===== src/rtl/ext_stage_if.sv =====
// Handshake/data bundle between an ext_stage and its producer/consumer.
// master = the side issuing requests and taking results; slave = the stage.
interface ext_stage_if #(
    parameter int OUT_W  = 32,
    parameter int LANE_W = $clog2(OUT_W/8)
);
    logic              flush;
    logic              in_valid;
    logic              in_ready;
    logic [2:0]        ExtSel;
    logic [OUT_W-1:0]  din;
    logic [LANE_W-1:0] lane;
    logic              out_valid;
    logic              out_ready;
    logic [OUT_W-1:0]  extout;
    logic              out_err;

    modport master (
        output flush, in_valid, ExtSel, din, lane, out_ready,
        input  in_ready, out_valid, extout, out_err
    );

    modport slave (
        input  flush, in_valid, ExtSel, din, lane, out_ready,
        output in_ready, out_valid, extout, out_err
    );
endinterface


===== src/rtl/ext_stage.sv =====
// Registered immediate / sub-word load extension stage with a one-entry
// valid/ready output register and flush.
module ext_stage #(
    parameter int IN_W  = 16,
    parameter int OUT_W = 32
) (
    input  logic       CLK,
    input  logic       nRST,
    ext_stage_if.slave bus
);
    localparam int LANE_W = $clog2(OUT_W/8);

    logic [IN_W-1:0]    imm;
    logic [OUT_W-1:0]   imm_sext;
    logic [OUT_W-1:0]   imm_zext;
    logic [OUT_W-1:0]   imm_upper;
    logic [LANE_W+2:0]  byte_base;
    logic [LANE_W+2:0]  half_base;
    logic [7:0]         byte_v;
    logic [15:0]        half_v;
    logic [OUT_W-1:0]   res;
    logic               err;
    logic               accept;

    assign imm = bus.din[IN_W-1:0];

    // Replicate-then-overwrite keeps IN_W == OUT_W legal (no zero-width replication).
    always_comb begin
        imm_sext             = {OUT_W{imm[IN_W-1]}};
        imm_sext[IN_W-1:0]   = imm;
        imm_zext             = '0;
        imm_zext[IN_W-1:0]   = imm;
        imm_upper            = '0;
        imm_upper[OUT_W-1 -: IN_W] = imm;
    end

    // Halfword base is the byte base with bit 3 cleared (aligned down to 2 bytes).
    always_comb begin
        byte_base    = {bus.lane, 3'b000};
        half_base    = byte_base;
        half_base[3] = 1'b0;
        byte_v       = bus.din[byte_base +: 8];
        half_v       = bus.din[half_base +: 16];
    end

    always_comb begin
        res = '0;
        unique case (bus.ExtSel)
            3'b000: res = imm_sext;
            3'b001: res = imm_zext;
            3'b010: res = imm_upper;
            3'b011: res = imm_sext << 2;
            3'b100: res = {{(OUT_W-8){byte_v[7]}}, byte_v};
            3'b101: res = {{(OUT_W-8){1'b0}}, byte_v};
            3'b110: res = {{(OUT_W-16){half_v[15]}}, half_v};
            3'b111: res = {{(OUT_W-16){1'b0}}, half_v};
            default: res = '0;
        endcase
    end

    assign err          = (bus.ExtSel[2:1] == 2'b11) && bus.lane[0];
    assign bus.in_ready = !bus.out_valid || bus.out_ready;
    assign accept       = bus.in_valid && bus.in_ready && !bus.flush;

    always_ff @(posedge CLK or negedge nRST) begin
        if (!nRST) begin
            bus.out_valid <= 1'b0;
            bus.extout    <= '0;
            bus.out_err   <= 1'b0;
        end else if (bus.flush) begin
            bus.out_valid <= 1'b0;
        end else if (accept) begin
            bus.out_valid <= 1'b1;
            bus.extout    <= res;
            bus.out_err   <= err;
        end else if (bus.out_ready) begin
            bus.out_valid <= 1'b0;
        end
    end
endmodule


===== src/flat_wrapper.sv =====
// flat-port wrapper written by rule: the top's interface ports become plain ports
module ext_stage_flat 
#(
    parameter int IN_W  = 16,
    parameter int OUT_W = 32
)
  (CLK, nRST, bus_flush, bus_in_valid, bus_ExtSel, bus_din, bus_lane, bus_out_ready, bus_in_ready, bus_out_valid, bus_extout, bus_out_err);
  ext_stage_if #(.OUT_W(OUT_W)) bus_i ();
  input  logic CLK;
  input  logic nRST;
  input wire logic [$bits(bus_i.flush)-1:0] bus_flush;
  input wire logic [$bits(bus_i.in_valid)-1:0] bus_in_valid;
  input wire logic [$bits(bus_i.ExtSel)-1:0] bus_ExtSel;
  input wire logic [$bits(bus_i.din)-1:0] bus_din;
  input wire logic [$bits(bus_i.lane)-1:0] bus_lane;
  input wire logic [$bits(bus_i.out_ready)-1:0] bus_out_ready;
  output wire logic [$bits(bus_i.in_ready)-1:0] bus_in_ready;
  output wire logic [$bits(bus_i.out_valid)-1:0] bus_out_valid;
  output wire logic [$bits(bus_i.extout)-1:0] bus_extout;
  output wire logic [$bits(bus_i.out_err)-1:0] bus_out_err;
  assign bus_i.flush = bus_flush;
  assign bus_i.in_valid = bus_in_valid;
  assign bus_i.ExtSel = bus_ExtSel;
  assign bus_i.din = bus_din;
  assign bus_i.lane = bus_lane;
  assign bus_i.out_ready = bus_out_ready;
  assign bus_in_ready = bus_i.in_ready;
  assign bus_out_valid = bus_i.out_valid;
  assign bus_extout = bus_i.extout;
  assign bus_out_err = bus_i.out_err;
  ext_stage #(.IN_W(IN_W), .OUT_W(OUT_W)) u_core (.CLK(CLK), .nRST(nRST), .bus(bus_i));
endmodule

===== config.mk =====
export PLATFORM = asap7
export DESIGN_NAME = ext_stage_flat
export DESIGN_NICKNAME = d
export VERILOG_FILES = /design/src/rtl/ext_stage_if.sv /design/src/rtl/ext_stage.sv /design/src/flat_wrapper.sv
export SDC_FILE = /design/constraint.sdc
export NUM_CORES = 1
export LEC_CHECK = 0
export ABC_AREA = 1
export BUFFER_PORTS_ARGS = -buffer_cell BUFx2_ASAP7_75t_R
export CAP_MARGIN = 20
export CORE_ASPECT_RATIO = 0.75
export CORE_MARGIN = 1.5
export CORE_UTILIZATION = 56
export CORNER = BC
export CTS_BUF_LIST = BUFx4_ASAP7_75t_R
export CTS_CLUSTER_DIAMETER = 40
export DETAILED_ROUTE_END_ITERATION = 10
export PLACE_DENSITY = 0.84
export SLEW_MARGIN = 5
export SYNTH_ARGS = -nofsm -noshare
export SYNTH_HDL_FRONTEND = slang
export SYNTH_SLANG_ARGS = --single-unit

===== constraint.sdc =====
# times in ps, capacitances in fF
create_clock -name CLK -period 210 [get_ports CLK]
set_clock_uncertainty 20 [all_clocks]
set_input_delay 10.5 -clock CLK [delete_from_list [all_inputs] [get_ports CLK]]
set_output_delay 10.5 -clock CLK [all_outputs]
set_load 2 [all_outputs]

# == Word level (Yosys, flattened, before mapping) ==
# Cells that the tools add are included.
# totals
register_bits,34
inputBits,42
out_inout_bits,35
# classes
eq_ne,8
shift,2
mux,4
bitwise,1
reduce_logical,9
# ops
cell,n
one-hot mux 32 bit (8 select lines),1
variable part select 32 x 6 -> 16 bit,1
variable part select 32 x 6 -> 8 bit,1
equality test 3 bit (second input constant),4
equality test 3 x 2 -> 1 bit (second input constant),2
equality test 3 x 1 -> 1 bit (second input constant),1
logical AND 1 bit,3
logical NOT 3 bit,1
two-way mux 1 bit,3
nonzero test 3 bit,1
equality test 2 bit (second input constant),1
logical NOT 1 bit,2
AND reduction 2 bit,1
logical OR 1 bit,1
NOT 1 bit,1

# == Longest topological paths before layout ==
# Gate-level depths: netlist of the first run.
# depth
depth_word,6
mapped_depth,7

# == Least setup slack after synthesis of the first run ==
# Ideal clock, no wire load.
# synth_path
path_type,register to register
from,"reg, netlist name u_core.bus.out_valid"
to,"reg, netlist name u_core.bus.extout[14]"
t_arrival_ps,148.8
required_ps,174.9
path_slack_ps,26.1
stages_incl_launch_ff,7
path_buffers,1
period_less_slack_ps,183.9
path_cell_list,DFFASRHQNx1 -> NOR2x1 -> NOR2x2 -> BUFx2 -> NAND2x1 -> NOR3x1 -> AOI21x1
# synth_between
elab_chain_len,5
# synth_lines
element,line,source
logical NOT 1 bit,ext_stage.sv:62,assign bus.in_ready = !bus.out_valid || bus.out_ready;
logical OR 1 bit,ext_stage.sv:62,
logical AND 1 bit (2 in a row),ext_stage.sv:63,assign accept = bus.in_valid && bus.in_ready && !bus.flush;
AND reduction 2 bit (no source line),-,
# No other way between the ends.
# A chain may end at the register's enable or synchronous reset.

# == Final worst setup path of the first run ==
# layout_path
from,"reg, netlist name u_core.bus.out_valid"
to,"reg, netlist name u_core.bus.extout[15]"
# layout_between
elab_chain_len,5
# layout_lines
element,line
logical NOT 1 bit,ext_stage.sv:62
logical OR 1 bit,ext_stage.sv:62
logical AND 1 bit (2 in a row),ext_stage.sv:63
AND reduction 2 bit (no source line),-
# No other way between the ends.

==> qor.txt, run 1 <==
Vias per inst - 6.13
Post-DRT Antenna Nets - 0
Ys flop type - DFFASRHQNx1
Largest net degree at the start of global routing - 35
# rows - 26
Fillers - 305
Worst Path Required - 219 ps
H-tree Lvls - 2
Sink Count - 34
DRC viols - 0
Failing checks - negative hold slack
Slew HR - 0.613
Post-cts sizing count - 0
Area leader, netlist - DFFASRHQNx1
Status - complete, but fails checks
Gr usage total - 0.0998
Post-synth top area share - 0.316
Wirelength, routed - 1080 um
Synth Instances - 345
Vias in the first global route - 3674
Final Cycle Share - 0.955
Worst EP arrival - 209 ps
Critical path capture point type - flip-flop
Clock Pin Slew Worst Setup and Hold Paths - 19 ps
CTS tree - done
Ys async rst share - 1.00
R2R Path Start - u_core.bus.out_valid
First-pass GRT wire length - 1750 um
Leakage power - 29.3 nW
Worst hold path type - primary input to asynchronous set/reset pin
Worst-Skew Late Latency - 41 ps
Synth Area per Inst - 0.118 um2
WL/cell - 1.74 um
Port bufs - 76
CTS root buf - BUFx4
Hold Worst Slack - -2.91 ps
Crit path max fanout - 7
Final net count - 608
Fraction of layout cells with a size suffix above 1 - 0.388
Synthesized area - 40.8 um2
DP Cell Count - 502
Die H - 10.4 um
Peak Freq - 4990 MHz
Fin. Hold Viols - 5
Synth Register Bits - 34
HPWL Detailed - 739 um
Minimum clock period - 200 ps
# IOs - 77
Reg2reg end - u_core.bus.extout[15]
Share of the yosys chip area belonging to registers - 0.316
Router iterations before antenna repair - 3
Synth unique cells - 22
Crit start category - flip-flop
Die ar. - 134 um2
Die Wd - 12.9 um
Worst ir drop on vdd - 4.74 mV
Ys Warns - 1
Initial core utilization - 0.592
Final Util - 0.839
Routability cong. - 0.552
Setup TNS - 0 ps
Number of max-cap violations - 0
Num CTS Buffers - 5
Diodes inserted - 0
Core Box Area - 69.0 um2
Non-Filler Instances - 619
Worst reg2reg setup slack - 10 ps
Power Dens Cells - 14400 nW/um2
RSZ-0062 raised after global routing - no
Synth top area cells - DFFASRHQNx1, NOR2x1, AOI21x1
Area grow syn2layout - 41.9%
Commonest cells post-synth - NOR2x1, INVx1, NAND2x1
Gr ovfl total - 0
Worst Tran Pin Value - 124 ps
Setup-failing EPs final - 0
Tot Pwr - 0.835 mW
Total number of vias - 3792
Slew Limit Fails - 0
Clk buf depth - 2
Initial drt markers - 82
Top-count cell post-synth - NOR2x1
Reg2Reg Depth - 8
Critical path class - flip-flop to flip-flop
==> metal layers <==
layer / vias to the layer above / wire, um / GRT usage
M1: 1463 / - / -
M2: 2008 / 359 / 0.217
M3: 279 / 540 / 0.210
M4: 42 / 138 / 0.0288
M5: 0 / 41 / 0.0265
M6: 0 / 0 / 0
M7: - / 0 / 0
==> report_power, final <==
part	switching, mW	internal, mW	total [mW]
clock network	0.0930	0.0632	0.156
registers	0.0130	0.270	0.283
logic	0.226	0.170	0.396
total	0.332	0.503	0.835
==> critical path, stage by stage (launching register included) <==
cell,delay (ps)
DFFASRHQNx1,46
NOR2x1,19
NOR2x2,20
BUFx3,25
OAI21x1,10
NOR2x1,10
BUFx2,15
AOI21x1,8
BUFx2,14
==> registers in the layout, summed over array words and instances, names as in the netlist <==
| register | flops |
|---|---|
| u_core.bus.extout | 32 |
| u_core.bus.out_err | 1 |
| u_core.bus.out_valid | 1 |
==> worst max-delay path by stage <==
stage	from	endpoint	slack, ps	cells past startpoint
2_1_floorplan	u_core.bus.out_valid	u_core.bus.extout[14]	26	6
3_3_place_gp	u_core.bus.out_valid	u_core.bus.extout[24]	22	5
3_5_place_dp	u_core.bus.out_valid	u_core.bus.extout[24]	16	5
4_1_cts	u_core.bus.out_valid	u_core.bus.extout[18]	5	6
5_1_grt	u_core.bus.out_valid	u_core.bus.extout[15]	3	8
6_report	u_core.bus.out_valid	u_core.bus.extout[15]	10	8
==> placed cells by master (no fill, tap or decap), drive strengths merged <==
cell	count
BUF	199
NOR2	89
INV	68
NAND2	50
AOI21	46
DFFASRHQN	34
TIEHI	34
AOI211	9
AO21	8
NOR3	8
AND3	6
AND2	6
AOI22	4
OAI21	4
OA21	2
==> area by class of cell <==
type / count / area (um2) / area share
tap: 52 / 1.52 / 0.0262
multi-input combinational: 232 / 23.7 / 0.410
clock buffer: 5 / 0.510 / 0.00881
inverter: 65 / 2.92 / 0.0504
tie: 34 / 1.49 / 0.0257
timing repair buffer: 194 / 14.7 / 0.253
clock inverter: 3 / 0.204 / 0.00352
sequential: 34 / 12.9 / 0.223
==> kinds of logic after synthesis <==
group	count (synthesis)	synth area share
flip-flops	34	0.316
AO/OA/AOI/OAI	73	0.218
AND/OR/NAND/NOR	159	0.364
buffers and inverters	78	0.102
other	1	0.00107
==> per-stage QoR <==
| step | setup slack (ps) | instance area [um2] |
|---|---|---|
| floorplan | 26.1 | 42.3 |
| global placement | 22.1 | 49.0 |
| detailed placement | 16.5 | 49.0 |
| CTS | 4.51 | 57.3 |
| global route | 3.46 | 57.9 |
| finish | 9.52 | 57.9 |
==> what timing repair did <==
action | 4_1_cts | 5_1_grt
endpoints found under the hold margin | 68 | 0
hold buffers | 103 | 0
setup buffers | 0 | 6
endpoints found under the setup margin | 0 | 2
Note: power is estimated with default switching activity, not from simulation.
==> run 2, diff against run 1 <==
CORE_UTILIZATION = 51   (was 56)
PLACE_DENSITY = 0.8   (was 0.84)
clock period = 176 ps   (was 210 ps; I/O delays follow)
==> run 2 against run 1 <==
The flow finishes with violations (negative setup slack). Final area increased by 1.5%. Fmax increased by 12%. Non-clock buffer count increased by 3. Largest power group unchanged.
==> qor.txt, run 2 (synthesis results as in run 1) <==
Status - complete, but fails checks
Failing checks - negative setup slack
Total number of vias - 3773 (-0.50%)
Reg power frac - 0.342 (+0.003)
Wirelength, routed - 1090 um (+0.65%)
WL/cell - 1.73 um (-0.48%)
CP max-delay cell - DFFASRHQNx1
CP cell instances - NOR2x1, NOR2x2, BUFx12f, BUFx6f, NOR2x1, AOI21x1
Peak Freq - 5590 MHz (+12%)
Worst EP arrival - 187 ps (-22 ps)
Psw - 0.385 mW (+16%)
RSZ-0062 raised after global routing - yes
Most used cell along the critical path - NOR2x1
CTS root buf - BUFx4
Port bufs - 76 (unchanged)
Switching part of the total - 0.389 (-0.00850)
Worst ir drop on vdd - 6.75 mV (+42%)
CP max stage delay - 46 ps (about the same)
Initial core utilization - 0.524 (-0.0682)
R2R Path Start - u_core.bus.out_valid
Gr usage total - 0.0929 (-0.00696)
Die ar. - 143 um2 (+7.2%)
Fin. Hold Viols - 0 (-5)
Post-DRT Antenna Nets - 0 (unchanged)
Logic pwr share - 0.468 (-0.006)
Final net count - 611 (+0.49%)
Most common cell after layout, fill and taps aside - BUFx2
Number of max-cap violations - 0 (unchanged)
Fillers - 387 (+27%)
Clk buf depth - 2 (unchanged)
Critical path class - flip-flop to flip-flop
Reg2Reg Depth - 6 (-2)
Initial drt markers - 79 (-3.7%)
Fin worst setup slack - -2.76 ps (-12.3 ps)
Setup-failing EPs final - 10 (+10)
Num CTS Buffers - 5 (unchanged)
Grt M4 use - 0.0280 (-0.000761)
Slew Limit Fails - 0 (unchanged)
Area grow syn2layout - 44.0%
# rows - 28 (+7.7%)
Slew HR - 0.623 (+0.00956)
Power Dens Cells - 16800 nW/um2 (+17%)
Final Cycle Share - 1.02 (+0.0610)
Grt M3 use - 0.198 (-0.0119)
Vias in the first global route - 3697 (+0.63%)
H-tree Lvls - 2 (unchanged)
Design Area, Final - 58.8 um2 (+1.5%)
Crit start category - flip-flop
Biggest register - u_core.bus.extout
Clock Pin Slew Worst Setup and Hold Paths - 17 ps (-2 ps)
M2 capacity usage during global routing - 0.199 (-0.0180)
First-pass GRT wire length - 1720 um (-2.1%)
DRC viols - 0 (unchanged)
Leading registers by flop count - u_core.bus.extout x32, u_core.bus.out_err x1, u_core.bus.out_valid x1
Die H - 10.7 um (+3.4%)
Sink Count - 34 (unchanged)
Largest net degree at the start of global routing - 35 (unchanged)
Post-DP Area - 49.9 um2 (+1.8%)
Die Wd - 13.3 um (+3.7%)
Reg2reg end - u_core.bus.extout[8]
Routability cong. - 0.573 (+3.8%)
HPWL Detailed - 772 um (+4.4%)
Critical path capture point type - flip-flop
Pre-CTS setup slack - -8.28 ps (-24.7 ps)
Diodes inserted - 0 (unchanged)
Router iterations before antenna repair - 3 (unchanged)
Leakage power - 30.3 nW (+3.6%)
Core Box Area - 78.0 um2 (+13%)
Minimum clock period - 179 ps (-21.7 ps)
Worst path buffer plus inverter count - 2 (-1)
Worst-Skew Late Latency - 41 ps (about the same)
Vias per inst - 6.03 (-1.6%)
Tot Pwr - 0.989 mW (+18%)
GRT Max-Usage Layer - M2
Worst Path Required - 184 ps (-35 ps)
Worst Tran Pin Value - 121 ps (-3.06 ps)
Cell Int Power - 0.605 mW (+20%)
Commonest non-fill, non-tap cells in the layout - BUFx2, NOR2x1, INVx1
CTS tree - done
Worst reg2reg setup slack - -3 ps (-12 ps)
Crit path max fanout - 16 (+9)
Setup TNS - -18.4 ps (-18.4 ps)
# IOs - 77 (unchanged)
Max reg flops - 32 (unchanged)
Gr ovfl total - 0 (unchanged)
Worst hold path type - primary input to asynchronous set/reset pin
Clock share of power - 0.190 (+0.003)
Fraction of layout cells with a size suffix above 1 - 0.395 (+0.00673)
Crit-path leading delay family - flip-flops
run 2: cell types whose count changed in the layout (fill, tap and decap cells not counted), sizes merged:
cell	before	now
BUF	199	203
INV	68	67
run 2: through the flow:
stage | std cells | hold WS, ps | util
floorplan | 378 | -28.1 | -
global placement | 514 | 10.7 | 0.640
detailed placement | 514 | 11.7 | 0.640
CTS | 623 | 0.344 | 0.747
global route | 626 | 1.10 | 0.754
finish | 626 | 0.524 | 0.754
run 2: power by group through the flow:
| stage | Combinational (mW) | Clock (mW) | Sequential [mW] |
|---|---|---|---|
| global placement | 0.401 | 0 | 0.344 |
| floorplan | 0.277 | 0 | 0.343 |
| detailed placement | 0.405 | 0 | 0.345 |
| global route | 0.486 | 0.197 | 0.341 |
| CTS | 0.458 | 0.192 | 0.339 |
| finish | 0.463 | 0.188 | 0.338 |
run 2: final cells by class:
cell class                      count  area [um2]  area share
Sequential cell                    34        12.9       0.219
Tap cell                           56        1.63      0.0278
Clock buffer                        6       0.612      0.0104
Timing Repair Buffer              197        15.3       0.260
Tie cell                           34        1.49      0.0253
Clock inverter                      2       0.117     0.00198
Multi-Input combinational cell    232        23.8       0.405
Inverter                           65        2.95      0.0501
run 2: worst max-delay path by stage:
stage                               startpoint                    end  slack (ps)  depth (start not counted)
after floorplan           u_core.bus.out_valid  u_core.bus.extout[14]        -0.5                          6
after global placement           bus_ExtSel[1]  u_core.bus.extout[27]          -3                          8
after detailed placement         bus_ExtSel[1]  u_core.bus.extout[27]          -8                          8
after CTS                 u_core.bus.out_valid   u_core.bus.extout[7]        -0.4                          6
after global routing      u_core.bus.out_valid  u_core.bus.extout[12]          -5                          6
final                     u_core.bus.out_valid   u_core.bus.extout[8]          -3                          6
run 2: routing by layer:
layer,routed length [um],part of all wire
M2,386,0.36
M3,538,0.50
M4,117,0.11
M5,43,0.040
M6,0,0
M7,0,0
run 2: worst register-to-register path: cells and delay by family (launching register included):
kind,cells,stage delay [ps]
buffers and inverters,2,42
AOI/OAI and AO/OA,1,10
and+or+nand+nor,3,47
DFF,1,46
run 2: repair_timing:
| action | in CTS | in global routing |
|---|---|---|
| setup buffers | 3 | 3 |
| gates resized for setup | 3 | 6 |
| hold buffers | 98 | 0 |
| hold endpoints to repair | 68 | 0 |
| endpoints found under the setup margin | 25 | 22 |
| pin swaps | 4 | 3 |
==> run 3, diff against run 2 <==
--- a/config.mk
+++ b/config.mk
@@ -16,2 +16,3 @@
 export CTS_CLUSTER_DIAMETER = 40
+export CTS_CLUSTER_SIZE = 10
 export DETAILED_ROUTE_END_ITERATION = 10
--- a/constraint.sdc
+++ b/constraint.sdc
@@ -5,2 +5,2 @@
 set_output_delay 8.8 -clock CLK [all_outputs]
-set_load 2 [all_outputs]
+set_load 0.5 [all_outputs]
==> run 3 against run 2 <==
The run still ends with negative setup slack unresolved. Clock power hardly changed. Non-clock buffer count unchanged. Combinational power shrank 6.9%. Clock-buffer cell count unchanged. Fmax about the same. Critical path depth is the same.
==> qor.txt, run 3 (synthesis results as in run 1) <==
Die ar. - 143 um2 (unchanged)
Pre-CTS setup slack - -8.28 ps (unchanged)
Peak Freq - 5600 MHz (about the same)
# IOs - 77 (unchanged)
Leakage power - 30.2 nW (-0.33%)
Cell Int Power - 0.603 mW (-0.28%)
CP max stage delay - 46 ps (about the same)
Most used cell along the critical path - NOR2x1
Worst-Skew Late Latency - 41 ps (about the same)
Fin worst setup slack - -2.71 ps (+0.0503 ps)
Final Cycle Share - 1.02 (about the same)
Port bufs - 76 (unchanged)
Design Area, Final - 58.7 um2 (about the same)
Die H - 10.7 um (unchanged)
# rows - 28 (unchanged)
Gr ovfl total - 0 (unchanged)
Worst hold path type - primary input to asynchronous set/reset pin
Worst EP arrival - 187 ps (about the same)
Clk buf depth - 2 (unchanged)
Gr usage total - 0.0929 (unchanged)
Switching part of the total - 0.370 (-0.0186)
Critical path capture point type - flip-flop
R2R Path Start - u_core.bus.out_valid
Post-DRT Antenna Nets - 0 (unchanged)
Commonest non-fill, non-tap cells in the layout - BUFx2, NOR2x1, INVx1
Worst Tran Pin Value - 120 ps (-0.617 ps)
Failing checks - negative setup slack
Router iterations before antenna repair - 3 (unchanged)
Vias per inst - 6.02 (-0.13%)
Routability cong. - 0.573 (unchanged)
Post-DP Area - 49.9 um2 (unchanged)
RSZ-0062 raised after global routing - yes
Crit path max fanout - 16 (unchanged)
Area grow syn2layout - 43.8% (about the same)
CTS tree - done
CTS root buf - BUFx4
Largest net degree at the start of global routing - 35 (unchanged)
Slew Limit Fails - 0 (unchanged)
Power Dens Cells - 16300 nW/um2 (-3.1%)
WL/cell - 1.73 um (unchanged)
Diodes inserted - 0 (unchanged)
Clock share of power - 0.196 (+0.006)
Final net count - 611 (unchanged)
Worst setup path start - u_core.bus.out_valid
Minimum clock period - 179 ps (-0.0503 ps)
H-tree Lvls - 2 (unchanged)
Number of max-cap violations - 0 (unchanged)
Most common cell after layout, fill and taps aside - BUFx2
Sink Count - 34 (unchanged)
First-pass GRT wire length - 1720 um (unchanged)
Clock Pin Slew Worst Setup and Hold Paths - 17 ps (about the same)
Slew HR - 0.625 (+0.00193)
HPWL Detailed - 772 um (unchanged)
Wirelength, routed - 1090 um (unchanged)
Max reg flops - 32 (unchanged)
Core Box Area - 78.0 um2 (unchanged)
Worst ir drop on vdd - 6.47 mV (-4.1%)
Num CTS Buffers - 5 (unchanged)
CP max-delay cell - DFFASRHQNx1
Leading registers by flop count - u_core.bus.extout x32, u_core.bus.out_err x1, u_core.bus.out_valid x1
Total number of vias - 3768 (-0.13%)
Biggest register - u_core.bus.extout
Crit start category - flip-flop
Psw - 0.355 mW (-7.9%)
Fin. Hold Viols - 0 (unchanged)
Setup-failing EPs final - 10 (unchanged)
CP cell instances - NOR2x1, NOR2x2, BUFx12f, BUFx6f, NOR2x1, AOI21x1
Tot Pwr - 0.957 mW (-3.2%)
Die Wd - 13.3 um (unchanged)
Initial drt markers - 79 (unchanged)
Fraction of layout cells with a size suffix above 1 - 0.395 (unchanged)
DRC viols - 0 (unchanged)
Worst Path Required - 184 ps (about the same)
Initial core utilization - 0.524 (unchanged)
Critical path class - flip-flop to flip-flop
Status - complete, but fails checks
Logic pwr share - 0.451 (-0.017)
Reg power frac - 0.353 (+0.011)
Vias in the first global route - 3697 (unchanged)
[run 3: cell count changes in the layout (fill, tap and decap cells not counted)]
cell and delta:
BUFx6f -1, BUFx3 +1
[run 3: per-layer routing]
layer / wire length [um] / global-route usage / part of all wire
M7: 0 / 0 / 0
M6: 0 / 0 / 0
M5: 43 / 0.0239 / 0.040
M4: 118 / 0.0280 / 0.11
M3: 538 / 0.198 / 0.50
M2: 385 / 0.199 / 0.35
[run 3: worst paths after layout]
check,end,slack [ps],depth (start not counted)
hold / removal,u_core.bus.extout[9],0.4,4
setup / recovery,u_core.bus.extout[8],-3,6
max in group asynchronous,u_core.bus.extout[7],109,4
hold reg to reg,u_core.bus.extout[24],28,3
min in group CLK,u_core.bus.extout[31],1,6
setup reg to reg,u_core.bus.extout[8],-3,6
[run 3: per-stage QoR]
stage / std cells / TNS, ps / utilization / hold slack [ps]
after floorplan: 378 / -0.529 / - / -28.1
after global placement: 514 / -26.0 / 0.640 / 10.7
after detailed placement: 514 / -82.4 / 0.640 / 11.7
after CTS: 623 / -0.388 / 0.747 / 0.344
after global routing: 626 / -55.0 / 0.753 / 1.09
final: 626 / -17.8 / 0.753 / 0.435
[run 3: power groups by stage]
stage | clock (mW) | combinational, mW | sequential (mW)
after CTS | 0.192 | 0.426 | 0.339
after global routing | 0.197 | 0.454 | 0.341
after detailed placement | 0 | 0.373 | 0.345
after global placement | 0 | 0.369 | 0.344
after floorplan | 0 | 0.247 | 0.343
final | 0.188 | 0.431 | 0.338
[run 3: timing repair]
item | CTS | global route
pin swaps | 4 | 2
endpoints found under the hold margin | 68 | 0
endpoints found under the setup margin | 24 | 22
hold buffers | 98 | 0
setup buffers | 3 | 3
resized for setup | 3 | 5
[run 3: cell type report]
cell class / instances / area [um2]
multi-input cells: 232 / 23.8
fillers: 387 / 19.3
repair buffers: 197 / 15.2
flip-flops and latches: 34 / 12.9
inverters: 65 / 2.95
well taps: 56 / 1.63
tie cells: 34 / 1.49
clock buffers: 6 / 0.612
clock inverters: 2 / 0.117
[run 3: critical path: cells and delay by family (launching register included)]
kind            cells  cell delay [ps]
simple gates        3               45
compound gates      1               10
flops               1               46
buf+inv             2               37
